==> config.mk <==
export PLATFORM = asap7
export DESIGN_NAME = pipe_rr_sched_flat
export DESIGN_NICKNAME = d
export VERILOG_FILES = /design/src/rtl/pipe_rr_sched_if.sv /design/src/rtl/pipe_rr_sched.sv /design/src/flat_wrapper.sv
export SDC_FILE = /design/constraint.sdc
export NUM_CORES = 1
export LEC_CHECK = 0
export CAP_MARGIN = 20
export CORE_MARGIN = 1
export CORE_UTILIZATION = 29
export CORNER = TC
export CTS_CLUSTER_SIZE = 20
export DETAILED_ROUTE_END_ITERATION = 16
export DONT_BUFFER_PORTS = 1
export PLACE_DENSITY = 0.57
export SETUP_SLACK_MARGIN = 10.0
export SYNTH_ARGS = -nofsm -noshare
export SYNTH_HDL_FRONTEND = slang
export SYNTH_SLANG_ARGS = --single-unit
==> constraint.sdc <==
# times in ps, capacitances in fF
create_clock -name i_clk -period 760 [get_ports i_clk]
set_input_delay 38 -clock i_clk [delete_from_list [all_inputs] [get_ports i_clk]]
set_output_delay 38 -clock i_clk [all_outputs]
set_load 5 [all_outputs]
==> src/rtl/pipe_rr_sched_if.sv <==
// rtl/pipe_rr_sched_if.sv - request, datapath and response bundle for pipe_rr_sched
// PIPE_RR_SCHED_STATS_EN adds o_grant_cnt
interface pipe_rr_sched_if #(
  parameter int N_REQ  = 4,
  parameter int W_DATA = 32
);
  logic [N_REQ-1:0]        i_req_valid;
  logic [N_REQ-1:0]        o_req_ready;
  logic [N_REQ*W_DATA-1:0] i_req_data;
  logic                    o_dp_valid;
  logic                    i_dp_ready;
  logic [W_DATA-1:0]       o_dp_data;
  logic                    i_dp_rsp_valid;
  logic [W_DATA-1:0]       i_dp_rsp_data;
  logic [N_REQ-1:0]        o_rsp_valid;
  logic [W_DATA-1:0]       o_rsp_data;
  logic                    i_flush;
  logic                    o_idle;
  logic                    o_err;
`ifdef PIPE_RR_SCHED_STATS_EN
  logic [N_REQ*16-1:0]     o_grant_cnt;
`endif

  modport slave (
    input  i_req_valid, i_req_data, i_dp_ready, i_dp_rsp_valid, i_dp_rsp_data, i_flush,
    output o_req_ready, o_dp_valid, o_dp_data, o_rsp_valid, o_rsp_data, o_idle, o_err
`ifdef PIPE_RR_SCHED_STATS_EN
    , output o_grant_cnt
`endif
  );

  modport master (
    output i_req_valid, i_req_data, i_dp_ready, i_dp_rsp_valid, i_dp_rsp_data, i_flush,
    input  o_req_ready, o_dp_valid, o_dp_data, o_rsp_valid, o_rsp_data, o_idle, o_err
`ifdef PIPE_RR_SCHED_STATS_EN
    , input o_grant_cnt
`endif
  );
endinterface

==> src/rtl/pipe_rr_sched.sv <==
// rtl/pipe_rr_sched.sv - round-robin scheduler sharing one in-order pipelined datapath
// PIPE_RR_SCHED_STATS_EN adds saturating per-requester grant counters on o_grant_cnt
module pipe_rr_sched #(
  parameter int N_REQ     = 4,
  parameter int W_DATA    = 32,
  parameter int TAG_DEPTH = 8
) (
  input  logic           i_clk,
  input  logic           resetn,
  pipe_rr_sched_if.slave bus
);
  localparam int IW = (N_REQ > 1) ? $clog2(N_REQ) : 1;
  localparam int AW = (TAG_DEPTH > 1) ? $clog2(TAG_DEPTH) : 1;
  localparam logic [AW:0] DEPTH_C = (AW+1)'(TAG_DEPTH);

  typedef enum logic {RUN, DRAIN} state_t;
  state_t state, state_nxt;

  logic [IW-1:0]     rr_ptr, gnt_idx, cand, dp_tag;
  logic              gnt_found, grant_en, xfer, push, pop;
  logic [N_REQ-1:0]  req_ready;
  logic [W_DATA-1:0] gnt_data;
  logic [IW-1:0]     tag_mem [TAG_DEPTH];
  logic [AW-1:0]     wr_ptr, rd_ptr;
  logic [AW:0]       tag_cnt;
  int                scan_idx;

  assign push = bus.o_dp_valid & bus.i_dp_ready;
  assign pop  = bus.i_dp_rsp_valid & (tag_cnt != '0);

  // The issue register counts as occupied even while being accepted, so the FIFO can never overflow.
  assign grant_en = resetn && (state == RUN) && (!bus.o_dp_valid || bus.i_dp_ready) &&
                    ((tag_cnt + {{AW{1'b0}}, bus.o_dp_valid}) < DEPTH_C);
  assign xfer            = grant_en && gnt_found;
  assign req_ready       = xfer ? (N_REQ'(1) << gnt_idx) : '0;
  assign bus.o_req_ready = req_ready;
  assign bus.o_idle      = !bus.o_dp_valid && (tag_cnt == '0);

  always_comb begin
    gnt_found = 1'b0;
    gnt_idx   = '0;
    scan_idx  = 0;
    cand      = '0;
    for (int i = 0; i < N_REQ; i++) begin
      scan_idx = int'(rr_ptr) + i;
      if (scan_idx >= N_REQ) scan_idx = scan_idx - N_REQ;
      cand = IW'(scan_idx);
      if (!gnt_found && bus.i_req_valid[cand]) begin
        gnt_found = 1'b1;
        gnt_idx   = cand;
      end
    end
  end

  always_comb begin
    gnt_data = '0;
    for (int k = 0; k < N_REQ; k++) begin
      if (gnt_idx == IW'(k)) gnt_data = bus.i_req_data[k*W_DATA +: W_DATA];
    end
  end

  always_comb begin
    state_nxt = state;
    unique case (state)
      RUN:     if (bus.i_flush) state_nxt = DRAIN;
      DRAIN:   if (!bus.i_flush && !bus.o_dp_valid && tag_cnt == '0) state_nxt = RUN;
      default: state_nxt = RUN;
    endcase
  end

  always_ff @(posedge i_clk or negedge resetn) begin
    if (!resetn) begin
      state          <= RUN;
      rr_ptr         <= '0;
      bus.o_dp_valid <= 1'b0;
      bus.o_dp_data  <= '0;
      dp_tag         <= '0;
    end else begin
      state <= state_nxt;
      if (xfer) begin
        bus.o_dp_valid <= 1'b1;
        bus.o_dp_data  <= gnt_data;
        dp_tag         <= gnt_idx;
        rr_ptr         <= (gnt_idx == IW'(N_REQ - 1)) ? '0 : gnt_idx + 1'b1;
      end else if (bus.i_dp_ready) begin
        bus.o_dp_valid <= 1'b0;
      end
    end
  end

  // Tag FIFO records issue order; results return in the same order.
  always_ff @(posedge i_clk or negedge resetn) begin
    if (!resetn) begin
      for (int d = 0; d < TAG_DEPTH; d++) tag_mem[d] <= '0;
      wr_ptr          <= '0;
      rd_ptr          <= '0;
      tag_cnt         <= '0;
      bus.o_rsp_valid <= '0;
      bus.o_rsp_data  <= '0;
      bus.o_err       <= 1'b0;
    end else begin
      if (push) begin
        tag_mem[wr_ptr] <= dp_tag;
        wr_ptr          <= wr_ptr + 1'b1;
      end
      if (pop) rd_ptr <= rd_ptr + 1'b1;
      unique case ({push, pop})
        2'b10:   tag_cnt <= tag_cnt + 1'b1;
        2'b01:   tag_cnt <= tag_cnt - 1'b1;
        default: tag_cnt <= tag_cnt;
      endcase
      bus.o_rsp_valid <= '0;
      if (bus.i_dp_rsp_valid) begin
        if (tag_cnt != '0) begin
          bus.o_rsp_valid <= N_REQ'(1) << tag_mem[rd_ptr];
          bus.o_rsp_data  <= bus.i_dp_rsp_data;
        end else begin
          bus.o_err <= 1'b1;
        end
      end
    end
  end

`ifdef PIPE_RR_SCHED_STATS_EN
  logic [15:0] grant_cnt [N_REQ];

  always_ff @(posedge i_clk or negedge resetn) begin
    if (!resetn) begin
      for (int k = 0; k < N_REQ; k++) grant_cnt[k] <= '0;
    end else begin
      for (int k = 0; k < N_REQ; k++) begin
        if (req_ready[k] && bus.i_req_valid[k] && grant_cnt[k] != 16'hFFFF)
          grant_cnt[k] <= grant_cnt[k] + 16'd1;
      end
    end
  end

  for (genvar k = 0; k < N_REQ; k++) begin : g_cnt
    assign bus.o_grant_cnt[k*16 +: 16] = grant_cnt[k];
  end
`endif
endmodule

==> src/flat_wrapper.sv <==
// flat-port wrapper written by rule: the top's interface ports become plain ports
module pipe_rr_sched_flat 
#(
  parameter int N_REQ     = 4,
  parameter int W_DATA    = 32,
  parameter int TAG_DEPTH = 8
)
  (i_clk, resetn, bus_i_req_valid, bus_i_req_data, bus_i_dp_ready, bus_i_dp_rsp_valid, bus_i_dp_rsp_data, bus_i_flush, bus_o_req_ready, bus_o_dp_valid, bus_o_dp_data, bus_o_rsp_valid, bus_o_rsp_data, bus_o_idle, bus_o_err);
  pipe_rr_sched_if #(.N_REQ(N_REQ), .W_DATA(W_DATA)) bus_i ();
  input  logic i_clk;
  input  logic resetn;
  input wire logic [$bits(bus_i.i_req_valid)-1:0] bus_i_req_valid;
  input wire logic [$bits(bus_i.i_req_data)-1:0] bus_i_req_data;
  input wire logic [$bits(bus_i.i_dp_ready)-1:0] bus_i_dp_ready;
  input wire logic [$bits(bus_i.i_dp_rsp_valid)-1:0] bus_i_dp_rsp_valid;
  input wire logic [$bits(bus_i.i_dp_rsp_data)-1:0] bus_i_dp_rsp_data;
  input wire logic [$bits(bus_i.i_flush)-1:0] bus_i_flush;
  output wire logic [$bits(bus_i.o_req_ready)-1:0] bus_o_req_ready;
  output wire logic [$bits(bus_i.o_dp_valid)-1:0] bus_o_dp_valid;
  output wire logic [$bits(bus_i.o_dp_data)-1:0] bus_o_dp_data;
  output wire logic [$bits(bus_i.o_rsp_valid)-1:0] bus_o_rsp_valid;
  output wire logic [$bits(bus_i.o_rsp_data)-1:0] bus_o_rsp_data;
  output wire logic [$bits(bus_i.o_idle)-1:0] bus_o_idle;
  output wire logic [$bits(bus_i.o_err)-1:0] bus_o_err;
  assign bus_i.i_req_valid = bus_i_req_valid;
  assign bus_i.i_req_data = bus_i_req_data;
  assign bus_i.i_dp_ready = bus_i_dp_ready;
  assign bus_i.i_dp_rsp_valid = bus_i_dp_rsp_valid;
  assign bus_i.i_dp_rsp_data = bus_i_dp_rsp_data;
  assign bus_i.i_flush = bus_i_flush;
  assign bus_o_req_ready = bus_i.o_req_ready;
  assign bus_o_dp_valid = bus_i.o_dp_valid;
  assign bus_o_dp_data = bus_i.o_dp_data;
  assign bus_o_rsp_valid = bus_i.o_rsp_valid;
  assign bus_o_rsp_data = bus_i.o_rsp_data;
  assign bus_o_idle = bus_i.o_idle;
  assign bus_o_err = bus_i.o_err;
  pipe_rr_sched #(.N_REQ(N_REQ), .W_DATA(W_DATA), .TAG_DEPTH(TAG_DEPTH)) u_core (.i_clk(i_clk), .resetn(resetn), .bus(bus_i));
endmodule
==> asap7_excerpts/config.mk <==
# Excerpt of asap7/config.mk
# The design's config.mk overrides what is set with ?=.
export DONT_USE_CELLS          = *x1p*_ASAP7* *xp*_ASAP7*
export DONT_USE_CELLS          += SDF* ICG*
export MIN_ROUTING_LAYER       ?= M2
export MIN_CLK_ROUTING_LAYER   ?= M4
export MAX_ROUTING_LAYER       ?= M7
==> asap7_excerpts/tech.lef <==
# Excerpt of asap7/lef/asap7_tech_1x_201209.lef
LAYER M2
  TYPE ROUTING ;
  DIRECTION HORIZONTAL ;
  WIDTH 0.018 ;
  PITCH 0.045 0.036 ;
END M2
LAYER M3
  TYPE ROUTING ;
  DIRECTION VERTICAL ;
  PITCH 0.036 ;
  WIDTH 0.018 ;
END M3
LAYER M4
  TYPE ROUTING ;
  DIRECTION HORIZONTAL ;
  PITCH 0.048 ;
  WIDTH 0.024 ;
END M4
LAYER M5
  TYPE ROUTING ;
  DIRECTION VERTICAL ;
  PITCH 0.048 ;
  WIDTH 0.024 ;
END M5
LAYER M6
  TYPE ROUTING ;
  DIRECTION HORIZONTAL ;
  PITCH 0.064 ;
  WIDTH 0.032 ;
END M6
LAYER M7
  TYPE ROUTING ;
  DIRECTION VERTICAL ;
  PITCH 0.064 ;
  WIDTH 0.032 ;
  TYPE ROUTING ;
  DIRECTION VERTICAL ;
END M7
# Excerpt of asap7/lef/asap7sc7p5t_28_R_1x_220121a.lef
SITE asap7sc7p5t
  CLASS CORE ;
  SIZE 0.054 BY 0.270 ;
END asap7sc7p5t
==> asap7_excerpts/setRC.tcl <==
# Excerpt of asap7/setRC.tcl
# kohm/um and fF/um, for estimates until the routed wires are extracted.
set_layer_rc -layer M2 -resistance 4.62311E-02 -capacitance 1.84542E-01
set_layer_rc -layer M3 -resistance 3.63251E-02 -capacitance 1.53955E-01
set_layer_rc -layer M4 -resistance 2.03083E-02 -capacitance 1.89434E-01
set_layer_rc -layer M5 -resistance 1.93005E-02 -capacitance 1.71593E-01
set_layer_rc -layer M6 -resistance 1.18619E-02 -capacitance 1.76146E-01
set_layer_rc -layer M7 -resistance 1.25311E-02 -capacitance 1.47030E-01
set_wire_rc -signal -resistance 3.23151E-02 -capacitance 1.73323E-01
set_wire_rc -clock -resistance 5.13971E-02 -capacitance 1.44549E-01
==> asap7_excerpts/cells.lib <==
/* An excerpt, not the whole library; the values are those that the flow read. It holds, for a
   selection of cell families, the type with the most instances after synthesis (run 1). It also
   covers part of the worst setup path after synthesis (run 1). Some of that path's arcs have their
   delay table, with only the index points near the path's slews and loads. Of an arc's conditions,
   only those that set its delay on the path are kept. Units and nominal conditions, the same in
   each file, are given once. Everything else is left out. */
/* asap7/lib/NLDM/asap7sc7p5t_AO_RVT_TT_nldm_211120.lib.gz */
library (asap7sc7p5t_AO_RVT_TT_nldm_211120) {
  delay_model : table_lookup;
  capacitive_load_unit (1,ff);
  leakage_power_unit : "1pW";
  time_unit : "1ps";
  voltage_unit : "1V";
  input_threshold_pct_fall : 50;
  input_threshold_pct_rise : 50;
  nom_temperature : 25;
  nom_voltage : 0.7;
  output_threshold_pct_fall : 50;
  output_threshold_pct_rise : 50;
  slew_lower_threshold_pct_fall : 10;
  slew_lower_threshold_pct_rise : 10;
  slew_upper_threshold_pct_fall : 90;
  slew_upper_threshold_pct_rise : 90;
  operating_conditions (PVT_0P7V_25C) {
    process : 1;
    temperature : 25;
    voltage : 0.7;
  }
  lu_table_template (delay_template_7x7_x1) {
    variable_1 : input_net_transition;
    variable_2 : total_output_net_capacitance;
  }
  cell (AO21x1_ASAP7_75t_R) {
    area : 0.08748;
    leakage_power () {
      value : 121.333;
    }
    pin (Y) {
      direction : output;
      function : "(A1 * A2) + (B)";
      timing () {
        related_pin : "B";
        timing_sense : positive_unate;
        timing_type : combinational;
        when : "(!A1 * A2)";
        cell_fall (delay_template_7x7_x1) {
          index_1 ("5, 10, 20");
          index_2 ("0.72, 1.44, 2.88");
          values ( \
            "20.81, 23.8612, 29.1279", \
            "22.0584, 25.1099, 30.3734", \
            "24.6174, 27.6486, 32.9208" \
          );
        }
      }
    }
    pin (A1) {
      direction : input;
      capacitance : 0.556025;
      rise_capacitance : 0.556025;
      fall_capacitance : 0.547479;
    }
    pin (A2) {
      direction : input;
      capacitance : 0.57002;
      rise_capacitance : 0.57002;
      fall_capacitance : 0.56961;
    }
    pin (B) {
      direction : input;
      capacitance : 0.570737;
      rise_capacitance : 0.56451;
      fall_capacitance : 0.570737;
    }
  }
}
/* asap7/lib/NLDM/asap7sc7p5t_INVBUF_RVT_TT_nldm_220122.lib.gz */
library (asap7sc7p5t_INVBUF_RVT_TT_nldm_211120) {
  cell (INVx1_ASAP7_75t_R) {
    area : 0.04374;
    leakage_power () {
      value : 51.1588;
    }
    pin (Y) {
      direction : output;
      function : "!A";
    }
    pin (A) {
      direction : input;
      capacitance : 0.619928;
      rise_capacitance : 0.619928;
      fall_capacitance : 0.619647;
    }
  }
}
/* asap7/lib/NLDM/asap7sc7p5t_OA_RVT_TT_nldm_211120.lib.gz */
library (asap7sc7p5t_OA_RVT_TT_nldm_211120) {
  cell (OA211x2_ASAP7_75t_R) {
    area : 0.11664;
    leakage_power () {
      value : 158.446;
    }
    pin (Y) {
      direction : output;
      function : "(A1 * B * C) + (A2 * B * C)";
    }
    pin (A1) {
      direction : input;
      capacitance : 0.488092;
      rise_capacitance : 0.483123;
      fall_capacitance : 0.488092;
    }
    pin (A2) {
      direction : input;
      capacitance : 0.516908;
      rise_capacitance : 0.516651;
      fall_capacitance : 0.516908;
    }
    pin (B) {
      direction : input;
      capacitance : 0.393812;
      rise_capacitance : 0.393812;
      fall_capacitance : 0.387549;
    }
    pin (C) {
      direction : input;
      capacitance : 0.404454;
      rise_capacitance : 0.404454;
      fall_capacitance : 0.395856;
    }
  }
}
/* asap7/lib/NLDM/asap7sc7p5t_SEQ_RVT_TT_nldm_220123.lib */
library (asap7sc7p5t_SEQ_RVT_TT_nldm_220123) {
  lu_table_template (delay_template_7x7) {
    variable_1 : input_net_transition;
    variable_2 : total_output_net_capacitance;
  }
  cell (DFFASRHQNx1_ASAP7_75t_R) {
    area : 0.37908;
    leakage_power () {
      value : 288.555;
    }
    pin (QN) {
      direction : output;
      function : "IQN";
      timing () {
        related_pin : "CLK";
        timing_sense : non_unate;
        timing_type : rising_edge;
        cell_rise (delay_template_7x7) {
          index_1 ("5, 10, 20");
          index_2 ("2.88, 5.76");
          values ( \
            "65.0016, 79.1087", \
            "66.7304, 80.8384", \
            "70.0939, 84.197" \
          );
        }
      }
    }
    pin (CLK) {
      direction : input;
      capacitance : 0.462899;
      rise_capacitance : 0.462899;
      fall_capacitance : 0.461096;
    }
    pin (D) {
      direction : input;
      capacitance : 0.561679;
      rise_capacitance : 0.561679;
      fall_capacitance : 0.558755;
    }
    pin (RESETN) {
      direction : input;
      capacitance : 0.73979;
      rise_capacitance : 0.73979;
      fall_capacitance : 0.737324;
    }
    pin (SETN) {
      direction : input;
      capacitance : 1.07945;
      rise_capacitance : 1.07724;
      fall_capacitance : 1.07945;
    }
    ff (IQN,IQNN) {
      clear : "!SETN";
      clocked_on : "CLK";
      next_state : "!D";
      preset : "!RESETN";
    }
  }
}
/* asap7/lib/NLDM/asap7sc7p5t_SIMPLE_RVT_TT_nldm_211120.lib.gz */
library (asap7sc7p5t_SIMPLE_RVT_TT_nldm_211120) {
  lu_table_template (delay_template_7x7_x1) {
    variable_1 : input_net_transition;
    variable_2 : total_output_net_capacitance;
  }
  cell (AND2x2_ASAP7_75t_R) {
    area : 0.08748;
    leakage_power () {
      value : 149.786;
    }
    pin (Y) {
      direction : output;
      function : "(A * B)";
    }
    pin (A) {
      direction : input;
      capacitance : 0.483326;
      rise_capacitance : 0.483326;
      fall_capacitance : 0.470103;
    }
    pin (B) {
      direction : input;
      capacitance : 0.526322;
      rise_capacitance : 0.526025;
      fall_capacitance : 0.526322;
    }
  }
  cell (AND3x1_ASAP7_75t_R) {
    area : 0.08748;
    pin (Y) {
      direction : output;
      function : "(A * B * C)";
      timing () {
        related_pin : "A";
        timing_sense : positive_unate;
        timing_type : combinational;
        cell_fall (delay_template_7x7_x1) {
          index_1 ("10, 20, 40, 80");
          index_2 ("0.72, 1.44");
          values ( \
            "15.6351, 18.288", \
            "18.9512, 21.6271", \
            "23.537, 26.3348", \
            "29.7724, 32.7589" \
          );
        }
      }
    }
    pin (A) {
      direction : input;
      capacitance : 0.589755;
      rise_capacitance : 0.589102;
      fall_capacitance : 0.589755;
    }
    pin (B) {
      direction : input;
      capacitance : 0.553015;
      rise_capacitance : 0.553015;
      fall_capacitance : 0.541101;
    }
    pin (C) {
      direction : input;
      capacitance : 0.55229;
      rise_capacitance : 0.55229;
      fall_capacitance : 0.539277;
    }
  }
  cell (FAx1_ASAP7_75t_R) {
    area : 0.20412;
    pin (CON) {
      direction : output;
      function : "(!A * !B) + (!A * !CI) + (!B * !CI)";
      timing () {
        related_pin : "CI";
        timing_sense : negative_unate;
        timing_type : combinational;
        when : "(A * !B)";
        cell_fall (delay_template_7x7_x1) {
          index_1 ("40, 80");
          index_2 ("0.72, 1.44, 2.88, 5.76");
          values ( \
            "24.4416, 29.6789, 38.1638, 54.9147", \
            "31.9266, 38.7484, 50.0536, 68.5818" \
          );
        }
      }
    }
    pin (SN) {
      direction : output;
      function : "(A * B * !CI) + (A * !B * CI) + (!A * B * CI) + (!A * !B * !CI)";
    }
    pin (A) {
      direction : input;
      capacitance : 1.82696;
      rise_capacitance : 1.82329;
      fall_capacitance : 1.82696;
    }
    pin (B) {
      direction : input;
      capacitance : 1.99671;
      rise_capacitance : 1.99586;
      fall_capacitance : 1.99671;
    }
    pin (CI) {
      direction : input;
      capacitance : 1.49446;
      rise_capacitance : 1.4923;
      fall_capacitance : 1.49446;
    }
  }
  cell (NOR2x1_ASAP7_75t_R) {
    area : 0.08748;
    pin (Y) {
      direction : output;
      function : "(!A * !B)";
      timing () {
        related_pin : "B";
        timing_sense : negative_unate;
        timing_type : combinational;
        cell_fall (delay_template_7x7_x1) {
          index_1 ("20, 40, 80, 160");
          index_2 ("1.44, 2.88, 5.76, 11.52");
          values ( \
            "14.8341, 19.867, 29.299, 48.0189", \
            "19.5744, 26.2043, 36.3938, 55.0684", \
            "25.9605, 35.1044, 48.7026, 69.7167", \
            "34.8514, 47.2917, 66.0905, 94.0984" \
          );
        }
      }
    }
    pin (A) {
      direction : input;
      capacitance : 1.00136;
      rise_capacitance : 0.963743;
      fall_capacitance : 1.00136;
    }
    pin (B) {
      direction : input;
      capacitance : 1.01718;
      rise_capacitance : 1.01718;
      fall_capacitance : 1.01471;
    }
  }
}
# After elaboration in Yosys (flattened, before gate mapping)
# Cells that the tools add are included.
totals:
  reg_bits: 101
  input_bits: 169
  out_inout_bits: 75
  word_cells: 121
op_classes:
  n_addsub: 13
  order_cmp: 12
  eq_ne: 5
  shift: 2
  mux: 40
  n_bitwise: 6
  reduce_logical: 24
ops:
  columns: ["operator", "n"]
  rows:
  - ["2-to-1 mux 32 bit", 4]
  - ["2-to-1 mux 2 bit", 12]
  - ["bitwise mux 16 bit", 1]
  - ["less-than comparator 2 x 3 -> 1 bit, second input constant", 4]
  - ["2-to-1 mux 1 bit", 12]
  - ["2-to-1 mux 4 bit", 3]
  - ["logical AND 1 bit", 11]
  - ["greater-or-equal comparator 3 bit, second input constant", 3]
  - ["binary-select mux 1 bit (select 2 bit)", 4]
  - ["greater-or-equal comparator 4 bit, second input constant", 2]
  - ["inverter 3 -> 4 bit", 2]
  - ["case mux 4 bit (2 select lines)", 1]
  - ["left shift 1 x 2 -> 4 bit, first input constant", 2]
  - ["subtractor 2 x 1 -> 2 bit, second input constant", 4]
  - ["adder 2 x 2 -> 3 bit, second input constant", 2]
  - ["adder 3 x 1 -> 3 bit, second input constant", 2]
  - ["binary-select mux 2 bit (select 3 bit)", 1]
  - ["demux 2 bit (select 3 bit)", 1]
  - ["equality test 2 bit, second input constant", 3]
  - ["zero test 1 bit", 5]
  - ["adder 4 x 1 -> 4 bit", 1]
  - ["adder 4 x 1 -> 4 bit, second input constant", 1]
  - ["equality test 2 x 1 -> 1 bit, second input constant", 2]
  - ["zero test 4 bit", 1]
  - ["other kinds (14)", 18]

# Logic depth before layout (Yosys ltp)
# Gate-level depths: netlist (run 1).
depth:
  depth_word: 19
  depth_mapped: 10
  mapped_depth_nobuf: 9

# Worst setup path after synthesis (run 1)
# OpenSTA, ideal clock, no wires.
synth_path:
  path_kind: "register to register"
  from: "register u_core.tag_cnt[2]"
  to: "register u_core.tag_cnt[3]"
  t_arrival_ps: 366.6
  slack_ps: 374.5
  stages_incl_launch_ff: 11
  n_path_buf: 1
  synth_period_minus_slack_ps: 385.5
  path_cell_list: "DFFASRHQNx1 AND4x1 NOR2x1 BUFx2 NAND2x1 INVx1 FAx1 FAx1 AND3x1 AO21x1 XNOR2x2"
synth_between:
  elab_chain_len: 4
synth_lines:
  columns: ["item", "line_no", "rtl"]
  rows:
  - ["start, declared", "pipe_rr_sched.sv:25", "logic [AW:0] tag_cnt;"]
  - ["start signal, assigned", "pipe_rr_sched.sv:108", "2'b10: tag_cnt <= tag_cnt + 1'b1;"]
  - ["start signal, assigned", "pipe_rr_sched.sv:109", "2'b01: tag_cnt <= tag_cnt - 1'b1;"]
  - ["start signal, assigned", "pipe_rr_sched.sv:110", "default: tag_cnt <= tag_cnt;"]
  - ["nonzero test 4 bit", "pipe_rr_sched.sv:29", "assign pop = bus.i_dp_rsp_valid & (tag_cnt != '0);"]
  - ["AND 1 bit", "pipe_rr_sched.sv:29", null]
  - ["equality test 2 x 1 -> 1 bit or equality test 2 bit (tied branches)", "pipe_rr_sched.sv:107", "unique case ({push, pop})"]
  - ["case mux 4 bit (2 select lines) or nonzero test 2 bit (tied branches)", null, null]
# Several ways; a longest one is shown, not always the timed one.
# A chain may end at the register's enable or synchronous reset.

# Worst setup path in the final report (run 1)
layout_path:
  from: "register u_core.tag_cnt[0]"
  to: "register u_core.tag_cnt[3]"
# The elaborated chain is that of the path after synthesis.

# The excerpt's cells in the synthesized netlist (run 1)
synth_cells_by_type:
  columns: ["lib_cell", "n", "total_area_um2"]
  rows:
  - ["DFFASRHQNx1", 101, 38.287]
  - ["INVx1", 101, 4.418]
  - ["OA211x2", 78, 9.098]
  - ["AND2x2", 40, 3.499]
  - ["AO21x1", 40, 3.499]
  - ["AND3x1", 8, 0.700]
  - ["NOR2x1", 6, 0.525]
  - ["FAx1", 2, 0.408]
  - ["other types (24)", 250, 27.833]
  - ["all cells", 626, 88.267]

# Cell delays on the worst setup path before layout (run 1)
# OpenSTA, ideal clock, no wires.
synth_path_start:
  path_kind: "register to register"
  launch_clock_arrival_ps: 0.0
synth_arcs:
  columns: ["lib_cell", "pins", "edge_in_out", "in_slew_ps", "load_cap_fF", "cell_delay_ps"]
  rows:
  - ["DFFASRHQNx1", "CLK->QN", "rise->rise", 0.0, 3.89, 68.2]
  - ["AND4x1", "D->Y", "rise->rise", 47.7, 3.72, 50.2]
  - ["NOR2x1", "B->Y", "rise->fall", 40.3, 4.78, 33.0]
  - ["BUFx2", "A->Y", "fall->fall", 39.7, 6.18, 39.3]
  - ["NAND2x1", "A->Y", "fall->rise", 25.6, 2.62, 25.6]
  - ["INVx1", "A->Y", "rise->fall", 32.2, 1.49, 16.3]
  - ["FAx1", "CI->CON", "fall->rise", 17.8, 1.49, 28.7]
  - ["FAx1", "CI->CON", "rise->fall", 46.8, 1.59, 32.2]
  - ["AND3x1", "A->Y", "fall->fall", 39.4, 0.57, 22.8]
  - ["AO21x1", "B->Y", "fall->fall", 8.2, 0.84, 22.1]
  - ["XNOR2x2", "B->Y", "fall->rise", 11.4, 0.56, 28.1]
synth_capture:
  t_arrival_ps: 366.6
  required_time_ps: 741.1
  slack_ps: 374.5

==> results.yml, run 1 <==
outcome:
  status: "completed"
routing:
  drtIter0Drc: 227
  ant_nets: 0
  vias_per_cell: 7.36
  num_vias: 6967
  first_pass_iters: 5
  totalWireLength_um: 2390
  drc: 0
  detail_route.wl_per_cell_um: 2.53
floorplan:
  fp.dieH_um: 19.4
  start_util: 0.294
  io_pins: 244
  core_area_um2: 300
  std_cell_rows: 64
  fp.dieW_um: 19.4
  die-area_um2: 378
synthesis:
  avgSynthCellArea_um2: 0.141
  synth_area_um2: 88.3
  ys_ff_latch: 101
  yosysWarningCount: 1
  ys_types: 32
  syn_inst: 626
  ys_seq_area_frac: 0.434
setup_path:
  crit_arrival_ps: 525
  cp_cell_sequence: "AND4x1, NOR2x1, NAND2x1, INVx1, FAx1, FAx1, AND3x1, AO21x1, XNOR2x2"
  crit_type: "reg -> reg"
  worstPathMaxFanout: 36
  crit_path_top_delay_cell: "NOR2x1"
  cp-start-kind: "flop"
  r2r_end: "u_core.tag_cnt[3]"
  cpMostUsedCell: "FAx1"
  crit_required_ps: 809
  end_kind: "flop"
  reg2regPathDepth: 9
  rr_startpoint: "u_core.tag_cnt[0]"
  endpoint: "u_core.tag_cnt[3]"
  slowest_delay_ps: 98
  critPathLaunch: "u_core.tag_cnt[0]"
  ff2ff_setup_slack_ps: 284
sta:
  tns_ps: 0
  finalSetupViolations: 0
  tightest_slew_ps: 247
  rsz0062_at_grt: "false"
  maxSlewHeadroom: 0.229
  setup_ws_ps: 284
  period_share: 0.626
  min_period_ps: 476
  fmax_ghz: 2.10
  slew_viol_final: 0
  hold_violations: 0
  finClkSkew_ps: 5.61
  whs_ps: 4.91
power:
  total_power_uw: 737
  p_per_area_nw_per_um2: 7120
  peakVddDrop_mv: 1.24
  p_leak_nw: 70.7
global_routing:
  grt_pass1_vias: 6107
  grtUsageTotal: 0.0730
  grt_max_degree: 101
  grt.overflow.total: 0
  grt_pass1_wl_um: 3490
final_layout:
  final_cells: 946
  layout-drive-gt1-share: 0.454
  multi_input_area_um2: 41.2
  final_cell_mix: "BUFx2, INVx1, DFFASRHQNx1, TIEHIx1, OA211x2"
  nets: 984
  syn2layout_area_growth_pct: 17.2
  nFillCells: 1369
  final_core_util: 0.344
  register_area_um2: 38.3
  final_area_um2: 103
  layout.cells.most_common: "BUFx2"
  antennaDiodeCount: 0
placement:
  pre_cts_ws_ps: 282
  port-buffer-count: 0
  placed_area_um2: 92.2
  gp_congestion: 0.556
  placed_cells: 804
  place_hpwl_um: 1640
job:
  max_cap_viol_count: 0
clock_network:
  clockBufferDepth: 2
  cts_tree: "done"
  htree_levels: 3
  insertion_delay_ps: 68
  cts_sinks: 101
  path_clk_slew_ps: 30
  cts_buffers: 9
  cts-root-buf: "BUFx4"
hold_path:
  min_path_type: "in -> reg"
  hold_path.startpoint: "bus_i_req_data[36]"
-- final cells by class --
class	instances	area share
multi-input cells	371	0.399
flip-flops and latches	101	0.370
repair buffers	127	0.0906
inverters	102	0.0433
tie cells	101	0.0427
well taps	128	0.0361
clock buffers	12	0.0135
clock inverters	4	0.00521
-- sequential cells by signal (all words and copies together) (netlist names), 2 cells and up --
signal	flops
u_core.wr_ptr	3
u_core.rd_ptr	3
u_core.dp_tag	2
u_core.rr_ptr	2
u_core.bus.o_rsp_data	32
u_core.tag_mem	16
u_core.tag_cnt	4
u_core.bus.o_rsp_valid	4
u_core.bus.o_dp_data	32
-- worst max-delay path, delay by kind of cell, from the launching register on --
kind,cells,cell delay (ps)
adder cells (fa/ha/maj),2,67
buffers and inverters,1,23
AND/OR/NAND/NOR,4,239
flip-flops,1,75
XOR/XNOR,1,29
AO/OA/AOI/OAI,1,23
-- cells in the mapped netlist --
cell,count,area share
BUFx2,37,0.031
TIEHIx1,1,0.00050
NOR2x1,6,0.0059
NAND2x1,31,0.031
AO221x2,6,0.011
INVx1,101,0.050
OA211x2,78,0.10
AOI21x1,2,0.0026
AO221x1,26,0.043
AND4x1,4,0.0046
XNOR2x2,9,0.016
OA21x2,58,0.067
AND3x1,8,0.0079
AND2x2,40,0.040
BUFx6f,5,0.0083
AO22x1,1,0.0015
FAx1,2,0.0046
AO21x1,40,0.040
OR2x2,2,0.0020
AND3x2,1,0.0012
OAI21x1,7,0.0093
OA22x2,31,0.051
AOI22x1,1,0.0017
DFFASRHQNx1,101,0.43
OAI22x1,1,0.0017
INVx2,1,0.00066
AOI221x1,2,0.0046
NAND3x2,1,0.0033
OR3x1,8,0.0079
OR3x2,1,0.0012
BUFx3,9,0.0089
OR4x1,5,0.0058
-- timing repair --
action,4_1_cts,5_1_grt
endpoints found under the hold margin,167,15
hold buffers,111,15
setup buffers,0,0
-- metal layers --
layer | routed length, µm | global-route usage | vias to the layer above
M7 | 0 | 0 | -
M6 | 0 | 0 | 0
M5 | 116 | 0.0255 | 2
M4 | 408 | 0.0473 | 136
M3 | 992 | 0.125 | 643
M2 | 876 | 0.165 | 3721
M1 | - | - | 2465
-- where the power goes --
group / internal (mW) / switching (mW) / total (mW)
sequential: 0.226 / 0.0423 / 0.269
clock: 0.0364 / 0.0547 / 0.0911
combinational: 0.155 / 0.222 / 0.377
total: 0.418 / 0.319 / 0.737
-- kinds of logic after synthesis --
| group | share of synthesized area |
|---|---|
| compound gates | 0.336 |
| xor+xnor | 0.0164 |
| fa+ha+maj | 0.00463 |
| buf+inv | 0.0984 |
| flops | 0.434 |
| other cells | 0.000496 |
| simple gates | 0.110 |
-- worst min path at each step --
stage	endpoint	slack (ps)	depth (start not counted)
floorplan	u_core.bus.o_dp_data[0]	17	0
global placement	u_core.bus.o_dp_data[0]	19	0
finish	u_core.bus.o_dp_data[4]	5	2
detailed placement	u_core.bus.o_dp_data[2]	20	0
CTS	u_core.bus.o_rsp_data[2]	0.3	3
global route	u_core.bus.o_rsp_data[0]	-0.4	3
Power figures use the tool's default switching activity.
==> run 2: changes to the inputs <==
--- a/config.mk
+++ b/config.mk
@@ -5,6 +5,7 @@
 export SDC_FILE = /design/constraint.sdc
 export NUM_CORES = 1
 export LEC_CHECK = 0
+export ABC_AREA = 1
 export CAP_MARGIN = 20
 export CORE_MARGIN = 1
 export CORE_UTILIZATION = 29
@@ -12,7 +13,7 @@
 export CTS_CLUSTER_SIZE = 20
 export DETAILED_ROUTE_END_ITERATION = 16
 export DONT_BUFFER_PORTS = 1
-export PLACE_DENSITY = 0.57
+export PLACE_DENSITY = 0.58
 export SETUP_SLACK_MARGIN = 10.0
 export SYNTH_ARGS = -nofsm -noshare
 export SYNTH_HDL_FRONTEND = slang
==> constraint.sdc (replaced) <==
# times in ps, capacitances in fF
create_clock -name i_clk -period 420 [get_ports i_clk]
set_input_delay 21 -clock i_clk [delete_from_list [all_inputs] [get_ports i_clk]]
set_output_delay 21 -clock i_clk [all_outputs]
set_load 5 [all_outputs]
==> run 2 against run 1 <==
Cell area up 48%; combinational power increased to 5.4 times the previous value; the run now ends with setup timing unresolved; synthesized area rose by 16%; synthesized cell count grew 27%; largest cell class unchanged; first-iteration DRC count fell by 31%; worst setup slack got worse by 310 ps.
==> results.yml, run 2 <==
placement:
  pre_cts_ws_ps: 18.2
  placed_cells: 1012
  placed_area_um2: 110
  gp_congestion: 0.569
  place_hpwl_um: 1780
  port-buffer-count: 0
clock_network:
  cts_sinks: 101
  insertion_delay_ps: 71
  cts-root-buf: "BUFx4"
  cts_tree: "done"
  path_clk_slew_ps: 35
  htree_levels: 3
  clockBufferDepth: 2
  cts_buffers: 9
synthesis:
  synth_top_cell_by_area: "DFFASRHQNx1"
  synthAdderAreaFrac: 0.00400
  synth_area_um2: 102
  yosys.area_share.simple: 0.339
  ys_async_sr_fraction: 1.00
  synth_ff_type: "DFFASRHQNx1"
  synth_comb_area_leader: "simple AND/OR/NAND/NOR gates"
  yosys.area_share.xor_xnor: 0.0174
  synth_top_cell_area_share: 0.375
  yosysWarningCount: 1
  avgSynthCellArea_um2: 0.129
  ys_top_cells_by_count: "INVx1, NOR2x1, DFFASRHQNx1, NOR3x1, AO21x1"
  ys_ff_latch: 101
  ys_types: 30
  ys_seq_area_frac: 0.375
  synth_area_leaders: "DFFASRHQNx1, NOR3x1, NOR2x1, INVx1, AOI21x1"
  synth_compound_area_frac: 0.150
  synth.most_common_cell: "INVx1"
  syn_inst: 792
power:
  p_int_mw: 1.31
  p_comb_frac: 0.764
  switching_share: 0.507
  power.net_switching_mw: 1.34
  p_leak_nw: 109
  p_seq_frac: 0.173
  clkPwrFrac: 0.063
  p_per_area_nw_per_um2: 17300
  total_power_mw: 2.65
  peakVddDrop_mv: 7.53
final_layout:
  final_cells: 1515
  nFillCells: 1478
  multi_input_area_um2: 54.7
  top_regs: "u_core.bus.o_dp_data x32, u_core.bus.o_rsp_data x32, u_core.tag_mem x16"
  nets: 1543
  final_area_um2: 153
  final_cell_mix: "BUFx2, INVx1, NOR2x1"
  antennaDiodeCount: 0
  syn2layout_area_growth_pct: 50.2
  layout-drive-gt1-share: 0.439
  register_area_um2: 38.3
  layout.cells.most_common: "BUFx2"
floorplan:
  core_area_um2: 349
  io_pins: 244
  start_util: 0.293
  fp.dieW_um: 20.8
  die-area_um2: 431
  fp.dieH_um: 20.8
  std_cell_rows: 69
setup_path:
  crit_required_ps: 469
  end_kind: "flop"
  cp-start-kind: "flop"
  crit_arrival_ps: 494
  worstPathMaxFanout: 31
  crit_type: "reg -> reg"
global_routing:
  grtUsageTotal: 0.0701
  grt_max_degree: 102
  grt.overflow.total: 0
  grt_pass1_wl_um: 3880
  grt_pass1_vias: 7509
sta:
  min_period_ps: 445
  finalSetupViolations: 12
  rsz0062_at_grt: "true"
  hold_violations: 0
  slew_viol_final: 0
  fmax_ghz: 2.25
  finClkSkew_ps: 7.42
  tightest_slew_ps: 225
  maxSlewHeadroom: 0.298
  period_share: 1.06
  setup_ws_ps: -25.0
outcome:
  violations: "setup timing"
  status: "complete, but fails checks"
routing:
  wl_m2_um: 1030
  vias_per_cell: 6.05
  drc: 0
  first_pass_iters: 4
  totalWireLength_um: 3050
  ant_nets: 0
  route.m3.wl_um: 1490
  drtIter0Drc: 157
  routed-wl-m4_um: 376
  detail_route.wl_per_cell_um: 2.01
  highest_layer: "M5"
  num_vias: 9160
job:
  max_cap_viol_count: 0
hold_path:
  min_path_type: "in -> reg"
run 2: layout make-up:
type | instances | share of cell area
clock buffers | 9 | 0.00599
clock inverters | 7 | 0.00912
tie cells | 101 | 0.0288
multi-input cells | 464 | 0.356
flip-flops and latches | 101 | 0.250
well taps | 138 | 0.0262
inverters | 185 | 0.0531
repair buffers | 510 | 0.271
run 2: cell families after synthesis:
group | count (synthesis)
and+or+nand+nor | 303
DFF | 101
xor gates and xnor gates | 11
other | 1
adders and majority gates | 2
AOI/OAI and AO/OA | 148
buffers and inverters | 226
run 2: routing by layer:
| metal | vias to the layer above | global-route usage |
|---|---|---|
| M4 | 138 | 0.0401 |
| M2 | 4893 | 0.150 |
| M6 | 0 | 0 |
| M1 | 3490 | - |
| M7 | - | 0 |
| M5 | 0 | 0.0245 |
| M3 | 639 | 0.131 |
run 2: worst paths after layout:
| check | cells after the start | endpoint | from | slack, ps |
|---|---|---|---|---|
| min | 5 | u_core.bus.o_dp_data[13] | bus_i_req_data[45] | 3 |
| min reg2reg | 1 | u_core.dp_tag[0] | u_core.dp_tag[0] | 58 |
| max reg2reg | 13 | u_core.bus.o_dp_data[19] | u_core.rr_ptr[0] | -25 |
| max in group asynchronous | 4 | u_core.bus.o_dp_data[16] | resetn | 330 |
| min in group asynchronous | 4 | u_core.bus.o_rsp_data[14] | resetn | 12 |
| max | 13 | u_core.bus.o_dp_data[19] | u_core.rr_ptr[0] | -25 |
run 2: power by group through the flow:
stage | clock network (mW) | registers [mW] | logic (mW)
global route | 0.178 | 0.466 | 2.10
CTS | 0.171 | 0.459 | 1.69
global placement | 0 | 0.467 | 1.44
finish | 0.166 | 0.459 | 2.03
floorplan | 0 | 0.454 | 1.31
detailed placement | 0 | 0.469 | 1.44
run 2: timing repair:
action                                  CTS  global route
endpoints found under the setup margin    4            36
hold buffers                            212           235
setup buffers                            22            13
hold endpoints to repair                186            77
pin swaps                                12            19
gates cloned                              3             3
run 2: critical path, cell delays in order, from the launching register on:
cell and delay [ps]:
DFFASRHQNx1 71, BUFx3 33, NAND2x1 19, OAI21x1 21
NAND2x1 29, AND2x4 27, AOI21x1 14, NAND2x1 19
NAND2x2 20, BUFx3 24, BUFx10 27, NOR3x1 34
NOR3x1 22, AOI21x1 15
run 2: metrics by stage:
| stage | util | hold slack [ps] | TNS (ps) |
|---|---|---|---|
| 2_1_floorplan | - | -0.163 | 0 |
| 3_3_place_gp | 0.315 | 2.01 | 0 |
| 3_5_place_dp | 0.315 | 2.21 | 0 |
| 4_1_cts | 0.375 | -35.8 | 0 |
| 5_1_grt | 0.439 | 0.450 | -279 |
| 6_report | 0.439 | 2.54 | -153 |
==> run 3: changes to the inputs <==
--- a/config.mk
+++ b/config.mk
@@ -14,7 +14,6 @@
 export DETAILED_ROUTE_END_ITERATION = 16
 export DONT_BUFFER_PORTS = 1
 export PLACE_DENSITY = 0.58
-export SETUP_SLACK_MARGIN = 10.0
 export SYNTH_ARGS = -nofsm -noshare
 export SYNTH_HDL_FRONTEND = slang
 export SYNTH_SLANG_ARGS = --single-unit
==> run 3 against run 2 <==
The flow still finishes with violations (setup timing); combinational power decreased by 7%; utilization decreased by 1.4 points; global-route usage decreased by 0.086 points; clock skew decreased by 0.60 ps; register-to-register slack about the same; via count decreased by 4.1%; cell area decreased by 3.2%; die area unchanged; non-clock buffer count decreased by 55; sequential power about the same; first-iteration DRC count increased by 24%; critical path type unchanged; critical endpoint is now u_core.bus.o_dp_data[23].
==> results.yml, run 3 (synthesis results as in run 2) <==
setup_path:
  cp-start-kind: "flop"
  end_kind: "flop"
  rr_startpoint: "u_core.rr_ptr[0]"
  worstPathMaxFanout: 31
  crit_type: "reg -> reg"
  crit_arrival_ps: 513
  crit_required_ps: 488
  critPathLaunch: "u_core.rr_ptr[0]"
routing:
  vias_per_cell: 6.02
  num_vias: 8789
  drtIter0Drc: 195
  routed-wl-m4_um: 354
  wl_m2_um: 1010
  totalWireLength_um: 2880
  route.m3.wl_um: 1360
  detail_route.wl_per_cell_um: 1.97
  drc: 0
  ant_nets: 0
  first_pass_iters: 4
power:
  p_leak_nw: 103
  p_seq_frac: 0.183
  power.net_switching_mw: 1.32
  clkPwrFrac: 0.066
  p_per_area_nw_per_um2: 16900
  switching_share: 0.526
  p_int_mw: 1.19
  peakVddDrop_mv: 6.93
  p_comb_frac: 0.752
final_layout:
  syn2layout_area_growth_pct: 45.4
  layout.cells.most_common: "BUFx2"
  final_cells: 1460
  final_cell_mix: "BUFx2, INVx1, NOR2x1"
  antennaDiodeCount: 0
  top_regs: "u_core.bus.o_dp_data x32, u_core.bus.o_rsp_data x32, u_core.tag_mem x16"
  layout-drive-gt1-share: 0.419
  nets: 1488
placement:
  pre_cts_ws_ps: 18.2
  gp_congestion: 0.569
  placed_cells: 1012
  port-buffer-count: 0
  place_hpwl_um: 1780
sta:
  rsz0062_at_grt: "true"
  finalSetupViolations: 18
  maxSlewHeadroom: 0.336
  slew_viol_final: 0
  finClkSkew_ps: 6.81
  setup_ws_ps: -25.6
  tightest_slew_ps: 212
  min_period_ps: 446
  fmax_ghz: 2.24
  period_share: 1.06
  hold_violations: 0
floorplan:
  fp.dieH_um: 20.8
  core_area_um2: 349
  io_pins: 244
  std_cell_rows: 69
  fp.dieW_um: 20.8
  die-area_um2: 431
  start_util: 0.293
clock_network:
  path_clk_slew_ps: 34
  clockBufferDepth: 2
  htree_levels: 3
  insertion_delay_ps: 70
  cts-root-buf: "BUFx4"
  cts_tree: "done"
  cts_buffers: 9
  cts_sinks: 101
hold_path:
  min_path_type: "in -> reg"
  hold_path.startpoint: "bus_i_req_data[62]"
outcome:
  violations: "setup timing"
  status: "complete, but fails checks"
global_routing:
  grt_pass1_wl_um: 3840
  grt.overflow.total: 0
  grt_pass1_vias: 7471
  grt_max_degree: 102
  grtUsageTotal: 0.0692
job:
  max_cap_viol_count: 0
## run 3: what timing repair did
action / 4_1_cts / 5_1_grt
endpoints found under the setup margin: 4 / 36
setup buffers: 18 / 6
hold endpoints to repair: 186 / 81
pin swaps: 12 / 12
hold buffers: 210 / 195
gates cloned: 2 / 1
## run 3: cell type report
type | count | area [µm²]
fillers | 1501 | 201
multi-input cells | 464 | 55.4
flip-flops and latches | 101 | 38.3
repair buffers | 455 | 36.0
inverters | 185 | 8.11
tie cells | 101 | 4.42
well taps | 138 | 4.02
clock inverters | 7 | 1.40
clock buffers | 9 | 0.919
## run 3: layer usage
metal | global-route usage | vias up | share of wire
M1 | - | 3376 | -
M2 | 0.147 | 4691 | 0.35
M3 | 0.129 | 592 | 0.47
M4 | 0.0402 | 130 | 0.12
M5 | 0.0247 | 0 | 0.053
M6 | 0 | 0 | 0
M7 | 0 | - | 0
## run 3: worst paths after layout
check | end | slack, ps | depth (start not counted)
max | u_core.bus.o_dp_data[23] | -26 | 15
min | u_core.bus.o_dp_data[30] | 3 | 5
max reg2reg | u_core.bus.o_dp_data[23] | -26 | 15
min reg2reg | u_core.dp_tag[0] | 57 | 1
max in group asynchronous | u_core.bus.o_dp_data[16] | 334 | 4
min in group asynchronous | u_core.bus.o_rsp_data[13] | 11 | 4
## run 3: worst max-delay path, cell delays in order (launching register included)
cell         delay (ps)
DFFASRHQNx1          71
BUFx6f               28
XNOR2x2              32
OAI21x1              18
NAND2x2              19
BUFx6f               20
NOR2x2               12
NOR2x1               17
INVx1                16
NAND2x2              24
BUFx3                25
BUFx16f              23
NOR3x1               43
NOR3x1               21
AOI21x1              11
BUFx2                19
## run 3: metrics by stage
stage          utilization  TNS [ps]  cell area (µm²)  hold WS (ps)  total power, mW
3_5_place_dp         0.315         0              110          2.21             1.91
6_report             0.425      -218              149          2.77             2.52
4_1_cts              0.373     -4.12              130         -35.8             2.32
2_1_floorplan            -         0              106        -0.163             1.76
3_3_place_gp         0.315         0              110          2.01             1.90
5_1_grt              0.425      -613              149         0.665             2.61
## run 3: power groups by stage
stage	Clock [mW]	Combinational, mW	Sequential [mW]
2_1_floorplan	0	1.31	0.454
4_1_cts	0.171	1.69	0.459
3_3_place_gp	0	1.44	0.467
6_report	0.165	1.89	0.459
5_1_grt	0.178	1.97	0.466
3_5_place_dp	0	1.44	0.469
